`src/rtl/serial_adder_pkg.sv`:
```
// Shared types for the bit-serial adder: FSM state encoding and counter sizing.
package serial_adder_pkg;

  typedef enum logic [1:0] {
    IDLE  = 2'd0,
    SHIFT = 2'd1,
    DONE  = 2'd2
  } state_t;

  // Bit counter only needs to reach WIDTH-1; keep at least one bit for WIDTH=2.
  function automatic int cnt_width(input int w);
    return (w <= 2) ? 1 : $clog2(w);
  endfunction

endpackage

```
`src/rtl/full_adder_cell.sv`:
```
// One-bit combinational full adder used as the shared arithmetic cell of the serial adder.
module full_adder_cell (
  input  logic a,
  input  logic b,
  input  logic cin,
  output logic s,
  output logic cout
);

  assign s    = a ^ b ^ cin;
  assign cout = (a & b) | (a & cin) | (b & cin);

endmodule

```
`src/rtl/serial_adder.sv`:
```
// Bit-serial WIDTH-bit adder, LSB first through one full-adder cell with registered carry.
// Define SERIAL_ADDER_SUB_EN to add a 'sub' input selecting A-B (carry_out=1 means no borrow).
module serial_adder
  import serial_adder_pkg::*;
#(
  parameter int WIDTH = 8
) (
  input  logic             clk,
  input  logic             rst,
  input  logic             start,
  input  logic [WIDTH-1:0] a,
  input  logic [WIDTH-1:0] b,
`ifdef SERIAL_ADDER_SUB_EN
  input  logic             sub,
`endif
  output logic             busy,
  output logic             done,
  output logic [WIDTH-1:0] sum,
  output logic             carry_out
);

  localparam int CNT_W = cnt_width(WIDTH);

  state_t           state;
  logic [WIDTH-1:0] a_sh;
  logic [WIDTH-1:0] b_sh;
  logic [WIDTH-2:0] res_sh;
  logic             c;
  logic [CNT_W-1:0] cnt;
  logic             s_bit;
  logic             c_next;
  logic [WIDTH-1:0] res_next;

  full_adder_cell u_fa (
    .a    (a_sh[0]),
    .b    (b_sh[0]),
    .cin  (c),
    .s    (s_bit),
    .cout (c_next)
  );

  // The new bit enters at the MSB; after WIDTH shifts the full sum is aligned.
  assign res_next = {s_bit, res_sh};

  always_ff @(posedge clk) begin
    if (rst) begin
      state     <= IDLE;
      a_sh      <= '0;
      b_sh      <= '0;
      res_sh    <= '0;
      c         <= 1'b0;
      cnt       <= '0;
      busy      <= 1'b0;
      done      <= 1'b0;
      sum       <= '0;
      carry_out <= 1'b0;
    end else begin
      case (state)
        IDLE: begin
          done <= 1'b0;
          if (start) begin
            a_sh  <= a;
`ifdef SERIAL_ADDER_SUB_EN
            b_sh  <= sub ? ~b : b;
            c     <= sub;
`else
            b_sh  <= b;
            c     <= 1'b0;
`endif
            cnt   <= '0;
            busy  <= 1'b1;
            state <= SHIFT;
          end
        end
        SHIFT: begin
          res_sh <= res_next[WIDTH-1:1];
          a_sh   <= a_sh >> 1;
          b_sh   <= b_sh >> 1;
          c      <= c_next;
          cnt    <= cnt + CNT_W'(1);
          if (cnt == CNT_W'(WIDTH - 1)) begin
            sum       <= res_next;
            carry_out <= c_next;
            busy      <= 1'b0;
            done      <= 1'b1;
            state     <= DONE;
          end
        end
        DONE: begin
          done  <= 1'b0;
          state <= IDLE;
        end
        default: begin
          busy  <= 1'b0;
          done  <= 1'b0;
          state <= IDLE;
        end
      endcase
    end
  end

endmodule

```
`config.mk`:
```
export PLATFORM = asap7
export DESIGN_NAME = serial_adder
export DESIGN_NICKNAME = d
export VERILOG_FILES = /design/src/rtl/serial_adder_pkg.sv /design/src/rtl/full_adder_cell.sv /design/src/rtl/serial_adder.sv
export SDC_FILE = /design/constraint.sdc
export NUM_CORES = 1
export LEC_CHECK = 0
export ABC_AREA = 1
export BUFFER_PORTS_ARGS = -buffer_cell BUFx2_ASAP7_75t_R
export CAP_MARGIN = 20
export CORE_MARGIN = 0.5
export CORE_UTILIZATION = 33
export CORNER = BC
export DETAILED_ROUTE_END_ITERATION = 7
export PLACE_DENSITY = 0.57
export SYNTH_ARGS = -nofsm -noshare
export SYNTH_HDL_FRONTEND = slang
export SYNTH_SLANG_ARGS = --single-unit
```
`constraint.sdc`:
```
# times in ps, capacitances in fF
create_clock -name clk -period 170 [get_ports clk]
set_input_delay 34 -clock clk [delete_from_list [all_inputs] [get_ports clk]]
set_output_delay 34 -clock clk [all_outputs]
set_load 2 [all_outputs]
```
==> results_tabular.tex, run 1 <==
\begin{tabular}{lr}
\hline
Metric & Value \\
\hline
\multicolumn{2}{l}{\textbf{Status}} \\
Outcome & completed \\
\multicolumn{2}{l}{\textbf{Floorplan}} \\
Core ar. & 95.5 sq um \\
Die Ht & 10.9 um \\
Num ports & 30 \\
Die width & 10.9 um \\
Initial Util & 33.9\% \\
Count of standard-cell rows & 36 \\
Overall die area & 119 sq um \\
\multicolumn{2}{l}{\textbf{Logic synthesis}} \\
Distinct cell type count after synthesis & 23 \\
Most instantiated library cell after synthesis & INVx1 \\
Share of the yosys chip area belonging to registers & 36.0\% \\
Largest family of logic cells by synthesized area & simple AND/OR/NAND/NOR gates \\
Synth area leader & DFFHQNx1 \\
Number of standard cells after synthesis & 250 \\
Share of async-settable or async-resettable flops after synthesis & 0\% \\
Register bit count reported by yosys & 40 \\
Share of the synthesized area in the top cell type & 36.0\% \\
Mean post-synth cell area & 0.129 sq um \\
Predominant post-synthesis flop cell & DFFHQNx1 \\
Most frequent cells after synthesis & INVx1, DFFHQNx1, NOR2x1, AOI21x1, AO21x1 \\
Post-synthesis adder-cell area fraction & 0.631\% \\
Post-synthesis share of cell area spent on xor and xnor gates & 0\% \\
Area fraction in compound gates after synthesis & 21.8\% \\
Syn. warnings & 1 \\
Area share of and/or/nand/nor cells after synthesis & 29.1\% \\
Dominant cells by area after synthesis & DFFHQNx1, AOI21x1, NOR2x1 \\
Synth Net Count & 270 \\
Post-synthesis cell area & 32.4 sq um \\
\multicolumn{2}{l}{\textbf{Clocking}} \\
Resized cells post-CTS & 0 \\
CTS Root Buffer Type & BUFx2 \\
Clock-pin transition on the worst setup and hold timing paths & 27 ps \\
Number of levels in the clock H-tree & 2 \\
Number of buffers inserted during clock tree synthesis & 5 \\
Post-CTS repair timing setup buffer count & 0 \\
Clock network latency to the later pin of the worst-skew pair & 39 ps \\
Number of hold buffers added after CTS & 0 \\
TritonCTS clock tree & done \\
Max Root-Sink Buffers & 2 \\
Total clock sinks & 40 \\
\multicolumn{2}{l}{\textbf{Worst setup path}} \\
Startpoint kind of the worst setup timing path & register \\
Startpoint of the most critical setup path & state[1] \\
Setup crit end kind & register \\
CP required & 201 ps \\
Reg2Reg Setup Slack & 11 ps \\
Crit path max fanout & 15 \\
Beginning of the worst register-to-register path & state[1] \\
Worst Path Arrival & 190 ps \\
Critical Setup Path Class & reg2reg \\
\multicolumn{2}{l}{\textbf{Cells and area}} \\
Proportion of layout cells with a drive suffix above 1 & 22.8\% \\
Area growth syn-to-layout & 13.0\% \\
Total Nets Final & 304 \\
Antenna cells & 0 \\
Post-layout util & 38.3\% \\
\multicolumn{2}{l}{\textbf{Timing}} \\
Final Slew Violations & 0 \\
Final setup violating endpoints & 0 \\
Unrepaired setup endpoints after global routing & false \\
Final Hold Fails & 0 \\
Slew margin rel. & 79.0\% \\
Final period util & 93.5\% \\
Clock tree skew after final layout & 3.02 ps \\
Final TNS setup & 0 ps \\
Slew at the pin closest to its max-slew limit & 67.3 ps \\
F\_max & 6.29 GHz \\
Clock period minus final worst setup slack & 159 ps \\
\multicolumn{2}{l}{\textbf{Route}} \\
Number of vias per cell & 5.53 \\
Wirelength per Cell & 1.31 um \\
Number of search-and-repair iterations in the first detailed-routing pass & 3 \\
Number of DRC violations after detailed-routing iteration 0 & 12 \\
Via Count & 1974 \\
Total wire length & 468 um \\
Number of nets with antenna violations after routing & 0 \\
Total DRC errors in the routed layout & 0 \\
\multicolumn{2}{l}{\textbf{Min path}} \\
Startpoint of the most critical hold path & a[7] \\
Min-Delay Path Class & in2reg \\
\multicolumn{2}{l}{\textbf{Placement}} \\
Port-buffer cells & 29 \\
Routability-driven placement congestion ratio & 0.479 \\
Post-detailed-placement half-perimeter wirelength & 339 um \\
\multicolumn{2}{l}{\textbf{Run}} \\
Max capacitance violation total & 0 \\
\multicolumn{2}{l}{\textbf{Global routing}} \\
Total congestion overflow & 0 \\
Global Route Usage Sum & 5.28\% \\
Pin count of the biggest net entering global routing & 34 \\
Number of global-route vias before repair & 1975 \\
First-pass GRT wire length & 825 um \\
\multicolumn{2}{l}{\textbf{Power and ir drop}} \\
Leakage component of the power & 19.7 nW \\
Largest voltage drop on the vdd net & 3.54 mV \\
P per Cell Area & 20400 nW/um\^{}2 \\
\hline
\end{tabular}
-- final timing paths --
| check | end | cells past startpoint |
|---|---|---|
| setup reg to reg | res_sh[2] | 4 |
| setup / recovery | res_sh[2] | 4 |
| hold reg to reg | res_sh[3] | 1 |
| hold / removal | a_sh[7] | 3 |
-- cell type report --
type	instances	area [sq um]
clock buffers	8	0.627
fillers	488	58.9
inverters	44	2.00
multi-input cells	151	16.7
flip-flops and latches	40	11.7
well taps	72	2.10
repair buffers	42	3.48
-- routing by layer --
metal / wire, um / share of wire, % / vias to the layer above / GRT usage [%]
M1: - / - / 847 / -
M2: 213 / 46 / 1067 / 11.9
M3: 221 / 47 / 37 / 10.4
M4: 13 / 2.8 / 23 / 1.44
M5: 19 / 4.1 / 0 / 2.01
M6: 0 / 0 / 0 / 0
M7: 0 / 0 / - / 0
-- through the flow --
step	cell area [sq um]	worst slack, ps	power (mW)	hold slack (ps)	cells
after floorplan	32.4	8.01	0.561	37.0	250
after global placement	35.9	5.61	0.576	37.9	349
after detailed placement	35.9	3.40	0.576	38.3	349
after CTS	36.6	4.38	0.753	6.57	357
after global routing	36.6	2.21	0.772	4.52	357
final	36.6	11.0	0.745	7.49	357
-- where the power goes --
group | internal, mW | total (mW) | switching (mW)
sequential | 0.380 | 0.396 | 0.0165
clock | 0.0688 | 0.184 | 0.115
combinational | 0.0675 | 0.165 | 0.0975
total | 0.516 | 0.745 | 0.229
-- worst max-delay path, cell delays in order (launching register included) --
cell and delay [ps]:
DFFHQNx2 58, INVx1 17, NOR2x2 30, NAND2x1 23, AND3x1 21
-- cells in the final DEF, fill, tap and decap left out, types with 4 or more instances in the layout --
master / netlist / routed
INVx1: 43 / 43
DFFHQNx1: 40 / 39
BUFx2: 4 / 36
NOR2x1: 35 / 35
AOI21x1: 31 / 31
AO21x1: 18 / 18
NAND2x1: 16 / 16
NOR3x1: 15 / 15
OAI21x1: 11 / 11
BUFx3: 1 / 9
NOR2x2: 7 / 7
NAND3x1: 6 / 6
AND3x1: 4 / 4
BUFx6f: 7 / 4
-- state kept, by name, summed over array words and instances (netlist names) --
register	flops
res_sh	7
carry_out	1
done	1
a_sh	8
sum	8
state	2
b_sh	8
cnt	3
busy	1
c	1
-- cells by family after synthesis --
| kind of cell | count (synthesis) |
|---|---|
| AND/OR/NAND/NOR | 85 |
| AO/OA/AOI/OAI | 65 |
| buffers and inverters | 59 |
| flip-flops | 40 |
| adder cells (fa/ha/maj) | 1 |
Note: power is estimated with default switching activity, not from simulation.
==> run 2, diff against run 1 <==
--- a/config.mk
+++ b/config.mk
@@ -11,8 +11,10 @@
 export CORE_MARGIN = 0.5
 export CORE_UTILIZATION = 33
 export CORNER = BC
+export CTS_BUF_LIST = BUFx4_ASAP7_75t_R BUFx8_ASAP7_75t_R BUFx16f_ASAP7_75t_R
 export DETAILED_ROUTE_END_ITERATION = 7
 export PLACE_DENSITY = 0.57
+export SLEW_MARGIN = 5
 export SYNTH_ARGS = -nofsm -noshare
 export SYNTH_HDL_FRONTEND = slang
 export SYNTH_SLANG_ARGS = --single-unit
==> run 2 against run 1 <==
  * Count of clock-buffer cells in the layout unchanged
  * Critical path depth unchanged
  * Via count down 0.35%
  * Worst hold slack worse by 1.0 ps
  * Sequential power about the same
==> results_tabular.tex, run 2 (synthesized netlist as in run 1, its figures left out) <==
\begin{tabular}{lr}
\hline
Metric & Value \\
\hline
\multicolumn{2}{l}{\textbf{Worst setup path}} \\
Top cell family by delay on the critical path & simple AND/OR/NAND/NOR gates \\
Startpoint of the most critical setup path & state[1] \\
Critical-path cell with the highest stage delay & DFFHQNx2 \\
Reg2Reg Setup Slack & 14 ps \\
Worst Path Arrival & 190 ps \\
Crit path max fanout & 15 \\
WP buf/inv & 1 \\
Crit Reg-Reg Endpoint & res\_sh[2] \\
Cell Chain, Critical Path & INVx1 -> NOR2x2 -> NAND2x1 -> AND3x1 \\
Number of cells on the worst reg-to-reg path & 4 \\
Critical path endpoint & res\_sh[2] \\
Setup crit end kind & register \\
Critical Setup Path Class & reg2reg \\
Beginning of the worst register-to-register path & state[1] \\
CP required & 204 ps \\
Startpoint kind of the worst setup timing path & register \\
Cell count along the critical path & 4 \\
Peak per-stage delay on the critical path & 56 ps \\
\multicolumn{2}{l}{\textbf{Cells and area}} \\
Leading cell type in the layout, fill and taps excluded & INVx1 \\
Filler cell count & 485 \\
Antenna cells & 0 \\
Most frequent cells in the layout & INVx1, DFFHQNx1, NOR2x1 \\
Number of cells in the finished layout apart from fillers & 357 \\
Total Nets Final & 304 \\
Post-layout util & 38.6\% \\
Proportion of layout cells with a drive suffix above 1 & 22.8\% \\
Registers with the highest flip-flop counts & a\_sh: 8 flops, b\_sh: 8 flops, sum: 8 flops \\
Area growth syn-to-layout & 13.8\% \\
\multicolumn{2}{l}{\textbf{Placement}} \\
Routability-driven placement congestion ratio & 0.479 \\
Dpl ws & 3.40 ps \\
Cell count after placement & 349 \\
Post-detailed-placement half-perimeter wirelength & 339 um \\
Port-buffer cells & 29 \\
\multicolumn{2}{l}{\textbf{Min path}} \\
Min-Delay Path Class & in2reg \\
\multicolumn{2}{l}{\textbf{Clocking}} \\
TritonCTS clock tree & done \\
Clock network latency to the later pin of the worst-skew pair & 41 ps \\
Number of levels in the clock H-tree & 2 \\
Number of buffers inserted during clock tree synthesis & 5 \\
CTS Root Buffer Type & BUFx4 \\
Post-CTS repair timing setup buffer count & 0 \\
Total clock sinks & 40 \\
Max Root-Sink Buffers & 2 \\
Clock-pin transition on the worst setup and hold timing paths & 17 ps \\
\multicolumn{2}{l}{\textbf{Timing}} \\
Final Hold Fails & 0 \\
Worst Hold Slack & 6.45 ps \\
Clock tree skew after final layout & 1.88 ps \\
Post-layout worst setup margin & 13.6 ps \\
F\_max & 6.39 GHz \\
Final setup violating endpoints & 0 \\
Unrepaired setup endpoints after global routing & false \\
Final period util & 92.0\% \\
Clock period minus final worst setup slack & 156 ps \\
Slew margin rel. & 79.0\% \\
Final Slew Violations & 0 \\
Slew at the pin closest to its max-slew limit & 67.1 ps \\
Final TNS setup & 0 ps \\
\multicolumn{2}{l}{\textbf{Global routing}} \\
Global Route Usage Sum & 5.29\% \\
First-pass GRT wire length & 827 um \\
Pin count of the biggest net entering global routing & 34 \\
Total congestion overflow & 0 \\
Number of global-route vias before repair & 1970 \\
\multicolumn{2}{l}{\textbf{Power and ir drop}} \\
Largest voltage drop on the vdd net & 4.23 mV \\
P per Cell Area & 21700 nW/um\^{}2 \\
Leakage component of the power & 20.0 nW \\
\multicolumn{2}{l}{\textbf{Floorplan}} \\
Core ar. & 95.5 sq um \\
Die Ht & 10.9 um \\
Num ports & 30 \\
Initial Util & 33.9\% \\
Count of standard-cell rows & 36 \\
Overall die area & 119 sq um \\
Die width & 10.9 um \\
\multicolumn{2}{l}{\textbf{Run}} \\
Max capacitance violation total & 0 \\
\multicolumn{2}{l}{\textbf{Route}} \\
Wirelength per Cell & 1.32 um \\
Number of search-and-repair iterations in the first detailed-routing pass & 3 \\
Number of DRC violations after detailed-routing iteration 0 & 8 \\
Number of vias per cell & 5.51 \\
Total DRC errors in the routed layout & 0 \\
Via Count & 1967 \\
Number of nets with antenna violations after routing & 0 \\
Total wire length & 471 um \\
\multicolumn{2}{l}{\textbf{Status}} \\
Outcome & completed \\
\hline
\end{tabular}
[run 2: stage by stage]
stage	instance area, sq um	total power [mW]
finish	36.8	0.801
global route	36.8	0.828
CTS	36.8	0.810
detailed placement	35.9	0.576
global placement	35.9	0.576
floorplan	32.4	0.561
[run 2: worst min-delay path by stage]
stage	from	end	slack, ps	cells past startpoint
after CTS	a[7]	a_sh[7]	5	3
after detailed placement	res_sh[6]	res_sh[5]	38	1
after global routing	a[7]	a_sh[7]	4	3
after floorplan	res_sh[4]	res_sh[3]	37	1
after global placement	res_sh[6]	res_sh[5]	38	1
final	a[7]	a_sh[7]	6	3
[run 2: layout make-up]
| type | instances | area (sq um) | area share (%) |
|---|---|---|---|
| multi-input cells | 151 | 16.7 | 45.3 |
| flip-flops and latches | 40 | 11.7 | 31.7 |
| repair buffers | 42 | 3.48 | 9.46 |
| well taps | 72 | 2.10 | 5.70 |
| inverters | 44 | 2.00 | 5.42 |
| clock buffers | 8 | 0.889 | 2.41 |
[run 2: timing repair]
| action | 4_1_cts | 5_1_grt |
|---|---|---|
| hold buffers | 0 | 0 |
| setup endpoints to repair | 0 | 2 |
| endpoints found under the hold margin | 0 | 0 |
| resized for setup | 0 | 1 |
[run 2: routing by layer]
| metal | vias up | GRT usage, % | wire length, um |
|---|---|---|---|
| M7 | - | 0 | 0 |
| M6 | 0 | 0 | 0 |
| M5 | 0 | 2.01 | 19 |
| M4 | 24 | 1.47 | 15 |
| M3 | 42 | 10.2 | 221 |
| M2 | 1054 | 12.1 | 214 |
| M1 | 847 | - | - |
[run 2: power breakdown]
| group | total [mW] | leakage, nW | internal [mW] | switching (mW) |
|---|---|---|---|---|
| logic | 0.165 | 12.8 | 0.0675 | 0.0974 |
| clock network | 0.239 | 0.685 | 0.125 | 0.114 |
| registers | 0.397 | 6.54 | 0.381 | 0.0165 |
| total | 0.801 | 20.0 | 0.573 | 0.228 |
[run 2: worst min-delay path: stages]
cell and delay [ps]:
BUFx2 11, NAND2x1 9, AOI21x1 7
==> run 3, diff against run 2 <==
--- a/config.mk
+++ b/config.mk
@@ -13,7 +13,8 @@
 export CORNER = BC
 export CTS_BUF_LIST = BUFx4_ASAP7_75t_R BUFx8_ASAP7_75t_R BUFx16f_ASAP7_75t_R
 export DETAILED_ROUTE_END_ITERATION = 7
-export PLACE_DENSITY = 0.57
+export GPL_ROUTABILITY_DRIVEN = 0
+export PLACE_DENSITY = 0.55
 export SLEW_MARGIN = 5
 export SYNTH_ARGS = -nofsm -noshare
 export SYNTH_HDL_FRONTEND = slang
==> constraint.sdc (replaced) <==
# times in ps, capacitances in fF
create_clock -name clk -period 187 [get_ports clk]
set_input_delay 37.4 -clock clk [delete_from_list [all_inputs] [get_ports clk]]
set_output_delay 37.4 -clock clk [all_outputs]
set_load 5 [all_outputs]
==> run 3 against run 2 <==
  * Sequential share of layout area increased by 0.20 points
  * Final cell count decreased by 0.84%
  * Critical path type unchanged
  * Largest cell class unchanged
  * Via count decreased by 2.4%
==> results_tabular.tex, run 3 (synthesized netlist as in run 1, its figures left out) <==
\begin{tabular}{lr}
\hline
Metric & Value \\
\hline
\multicolumn{2}{l}{\textbf{Status}} \\
Outcome & completed \\
\multicolumn{2}{l}{\textbf{Cells and area}} \\
Antenna cells & 0 \\
Most frequent cells in the layout & INVx1, DFFHQNx1, NOR2x1 \\
Post-layout util & 38.3\% \\
Registers with the highest flip-flop counts & a\_sh: 8 flops, b\_sh: 8 flops, sum: 8 flops \\
Total Nets Final & 301 \\
Leading cell type in the layout, fill and taps excluded & INVx1 \\
Area growth syn-to-layout & 13.0\% \\
Number of cells in the finished layout apart from fillers & 354 \\
Proportion of layout cells with a drive suffix above 1 & 21.6\% \\
\multicolumn{2}{l}{\textbf{Timing}} \\
F\_max & 6.31 GHz \\
Unrepaired setup endpoints after global routing & false \\
Slew at the pin closest to its max-slew limit & 66.3 ps \\
Worst Hold Slack & 9.97 ps \\
Final setup violating endpoints & 0 \\
Slew margin rel. & 79.3\% \\
Clock tree skew after final layout & 1.85 ps \\
Final Hold Fails & 0 \\
Final period util & 84.7\% \\
Clock period minus final worst setup slack & 158 ps \\
Final TNS setup & 0 ps \\
Final Slew Violations & 0 \\
\multicolumn{2}{l}{\textbf{Min path}} \\
Number of cells on the worst hold path & 3 \\
Min-Delay Path Class & in2reg \\
Worst Hold Path EP & a\_sh[7] \\
Startpoint of the most critical hold path & a[7] \\
\multicolumn{2}{l}{\textbf{Global routing}} \\
Global Route Usage Sum & 5.33\% \\
Total congestion overflow & 0 \\
Number of global-route vias before repair & 2023 \\
Pin count of the biggest net entering global routing & 32 \\
First-pass GRT wire length & 835 um \\
\multicolumn{2}{l}{\textbf{Power and ir drop}} \\
Leakage component of the power & 19.8 nW \\
Total Power Consumption & 726 uW \\
Part of the total power dissipated in sequential elements & 49.8\% \\
Power spent charging and discharging nets & 207 uW \\
P per Cell Area & 19800 nW/um\^{}2 \\
Switch share & 28.6\% \\
Proportion of power drawn by the clock network & 29.9\% \\
Largest voltage drop on the vdd net & 4.24 mV \\
Proportion of power drawn by combinational gates & 20.3\% \\
Internal power consumption & 518 uW \\
\multicolumn{2}{l}{\textbf{Clocking}} \\
CTS Root Buffer Type & BUFx4 \\
TritonCTS clock tree & done \\
Clock-pin transition on the worst setup and hold timing paths & 17 ps \\
Total clock sinks & 40 \\
Clock network latency to the later pin of the worst-skew pair & 41 ps \\
Resized cells post-CTS & 0 \\
Post-CTS repair timing setup buffer count & 0 \\
Number of levels in the clock H-tree & 2 \\
Max Root-Sink Buffers & 2 \\
Number of hold buffers added after CTS & 0 \\
Number of buffers inserted during clock tree synthesis & 5 \\
\multicolumn{2}{l}{\textbf{Floorplan}} \\
Count of standard-cell rows & 36 \\
Overall die area & 119 sq um \\
Num ports & 30 \\
Core ar. & 95.5 sq um \\
Initial Util & 33.9\% \\
Die width & 10.9 um \\
Die Ht & 10.9 um \\
\multicolumn{2}{l}{\textbf{Route}} \\
Number of search-and-repair iterations in the first detailed-routing pass & 2 \\
Routed wire length on M3 & 228 um \\
Total DRC errors in the routed layout & 0 \\
Number of nets with antenna violations after routing & 0 \\
M4 wire len & 19 um \\
Total wire length & 466 um \\
Top routing layer used & M5 \\
Via Count & 1919 \\
Wirelength per Cell & 1.32 um \\
Number of DRC violations after detailed-routing iteration 0 & 33 \\
Number of vias per cell & 5.42 \\
Routed length on M2 & 202 um \\
\multicolumn{2}{l}{\textbf{Worst setup path}} \\
Number of cells on the worst reg-to-reg path & 5 \\
Setup crit end kind & register \\
Critical Setup Path Class & reg2reg \\
Worst Path Arrival & 194 ps \\
Beginning of the worst register-to-register path & state[1] \\
Startpoint kind of the worst setup timing path & register \\
Reg2Reg Setup Slack & 29 ps \\
Crit path max fanout & 15 \\
Crit Reg-Reg Endpoint & cnt[2] \\
CP required & 222 ps \\
\multicolumn{2}{l}{\textbf{Placement}} \\
Post-detailed-placement half-perimeter wirelength & 335 um \\
Cell count after placement & 346 \\
Port-buffer cells & 29 \\
\multicolumn{2}{l}{\textbf{Run}} \\
Max capacitance violation total & 0 \\
\hline
\end{tabular}
-- run 3: changes by cell type in the layout (fill, tap and decap cells not counted) --
cell      change
BUFx3         -3
DFFHQNx1      +1
DFFHQNx2      -1
-- run 3: critical path, cell delays in order, from the launching register on --
cell and delay [ps]:
DFFHQNx1 55, INVx1 20, NOR2x2 32, NAND2x1 26
NAND2x1 10, NOR2x1 8
-- run 3: cell type report --
type | count | area, sq um
Tap cell | 72 | 2.10
Clock buffer | 8 | 0.889
Fill cell | 496 | 59.0
Multi-Input combinational cell | 151 | 16.7
Inverter | 44 | 2.00
Sequential cell | 40 | 11.7
Timing Repair Buffer | 39 | 3.22
-- run 3: worst max-delay path by stage --
stage | from | end | slack (ps) | cells past startpoint
2_1_floorplan | state[0] | a_sh[1] | 25 | 5
3_3_place_gp | state[1] | cnt[2] | 25 | 5
3_5_place_dp | state[1] | cnt[2] | 24 | 5
4_1_cts | state[1] | cnt[2] | 28 | 5
5_1_grt | state[1] | cnt[2] | 21 | 5
6_report | state[1] | cnt[2] | 29 | 5
-- run 3: per-stage QoR --
step | cell area, sq um | setup slack (ps)
3_3_place_gp | 35.7 | 25.2
4_1_cts | 36.6 | 28.0
3_5_place_dp | 35.7 | 23.6
2_1_floorplan | 32.4 | 25.0
5_1_grt | 36.6 | 20.7
6_report | 36.6 | 28.6
-- run 3: per-layer routing --
metal / global-route usage, % / vias to the layer above
M3: 10.5 / 39
M2: 11.6 / 1015
M5: 2.19 / 0
M7: 0 / -
M4: 1.71 / 24
M1: - / 841
M6: 0 / 0
-- run 3: power groups by stage --
stage	Clock, mW	Sequential [mW]	Combinational [mW]
finish	0.217	0.361	0.147
global route	0.230	0.362	0.156
CTS	0.222	0.361	0.149
detailed placement	0	0.373	0.149
global placement	0	0.373	0.148
floorplan	0	0.372	0.139
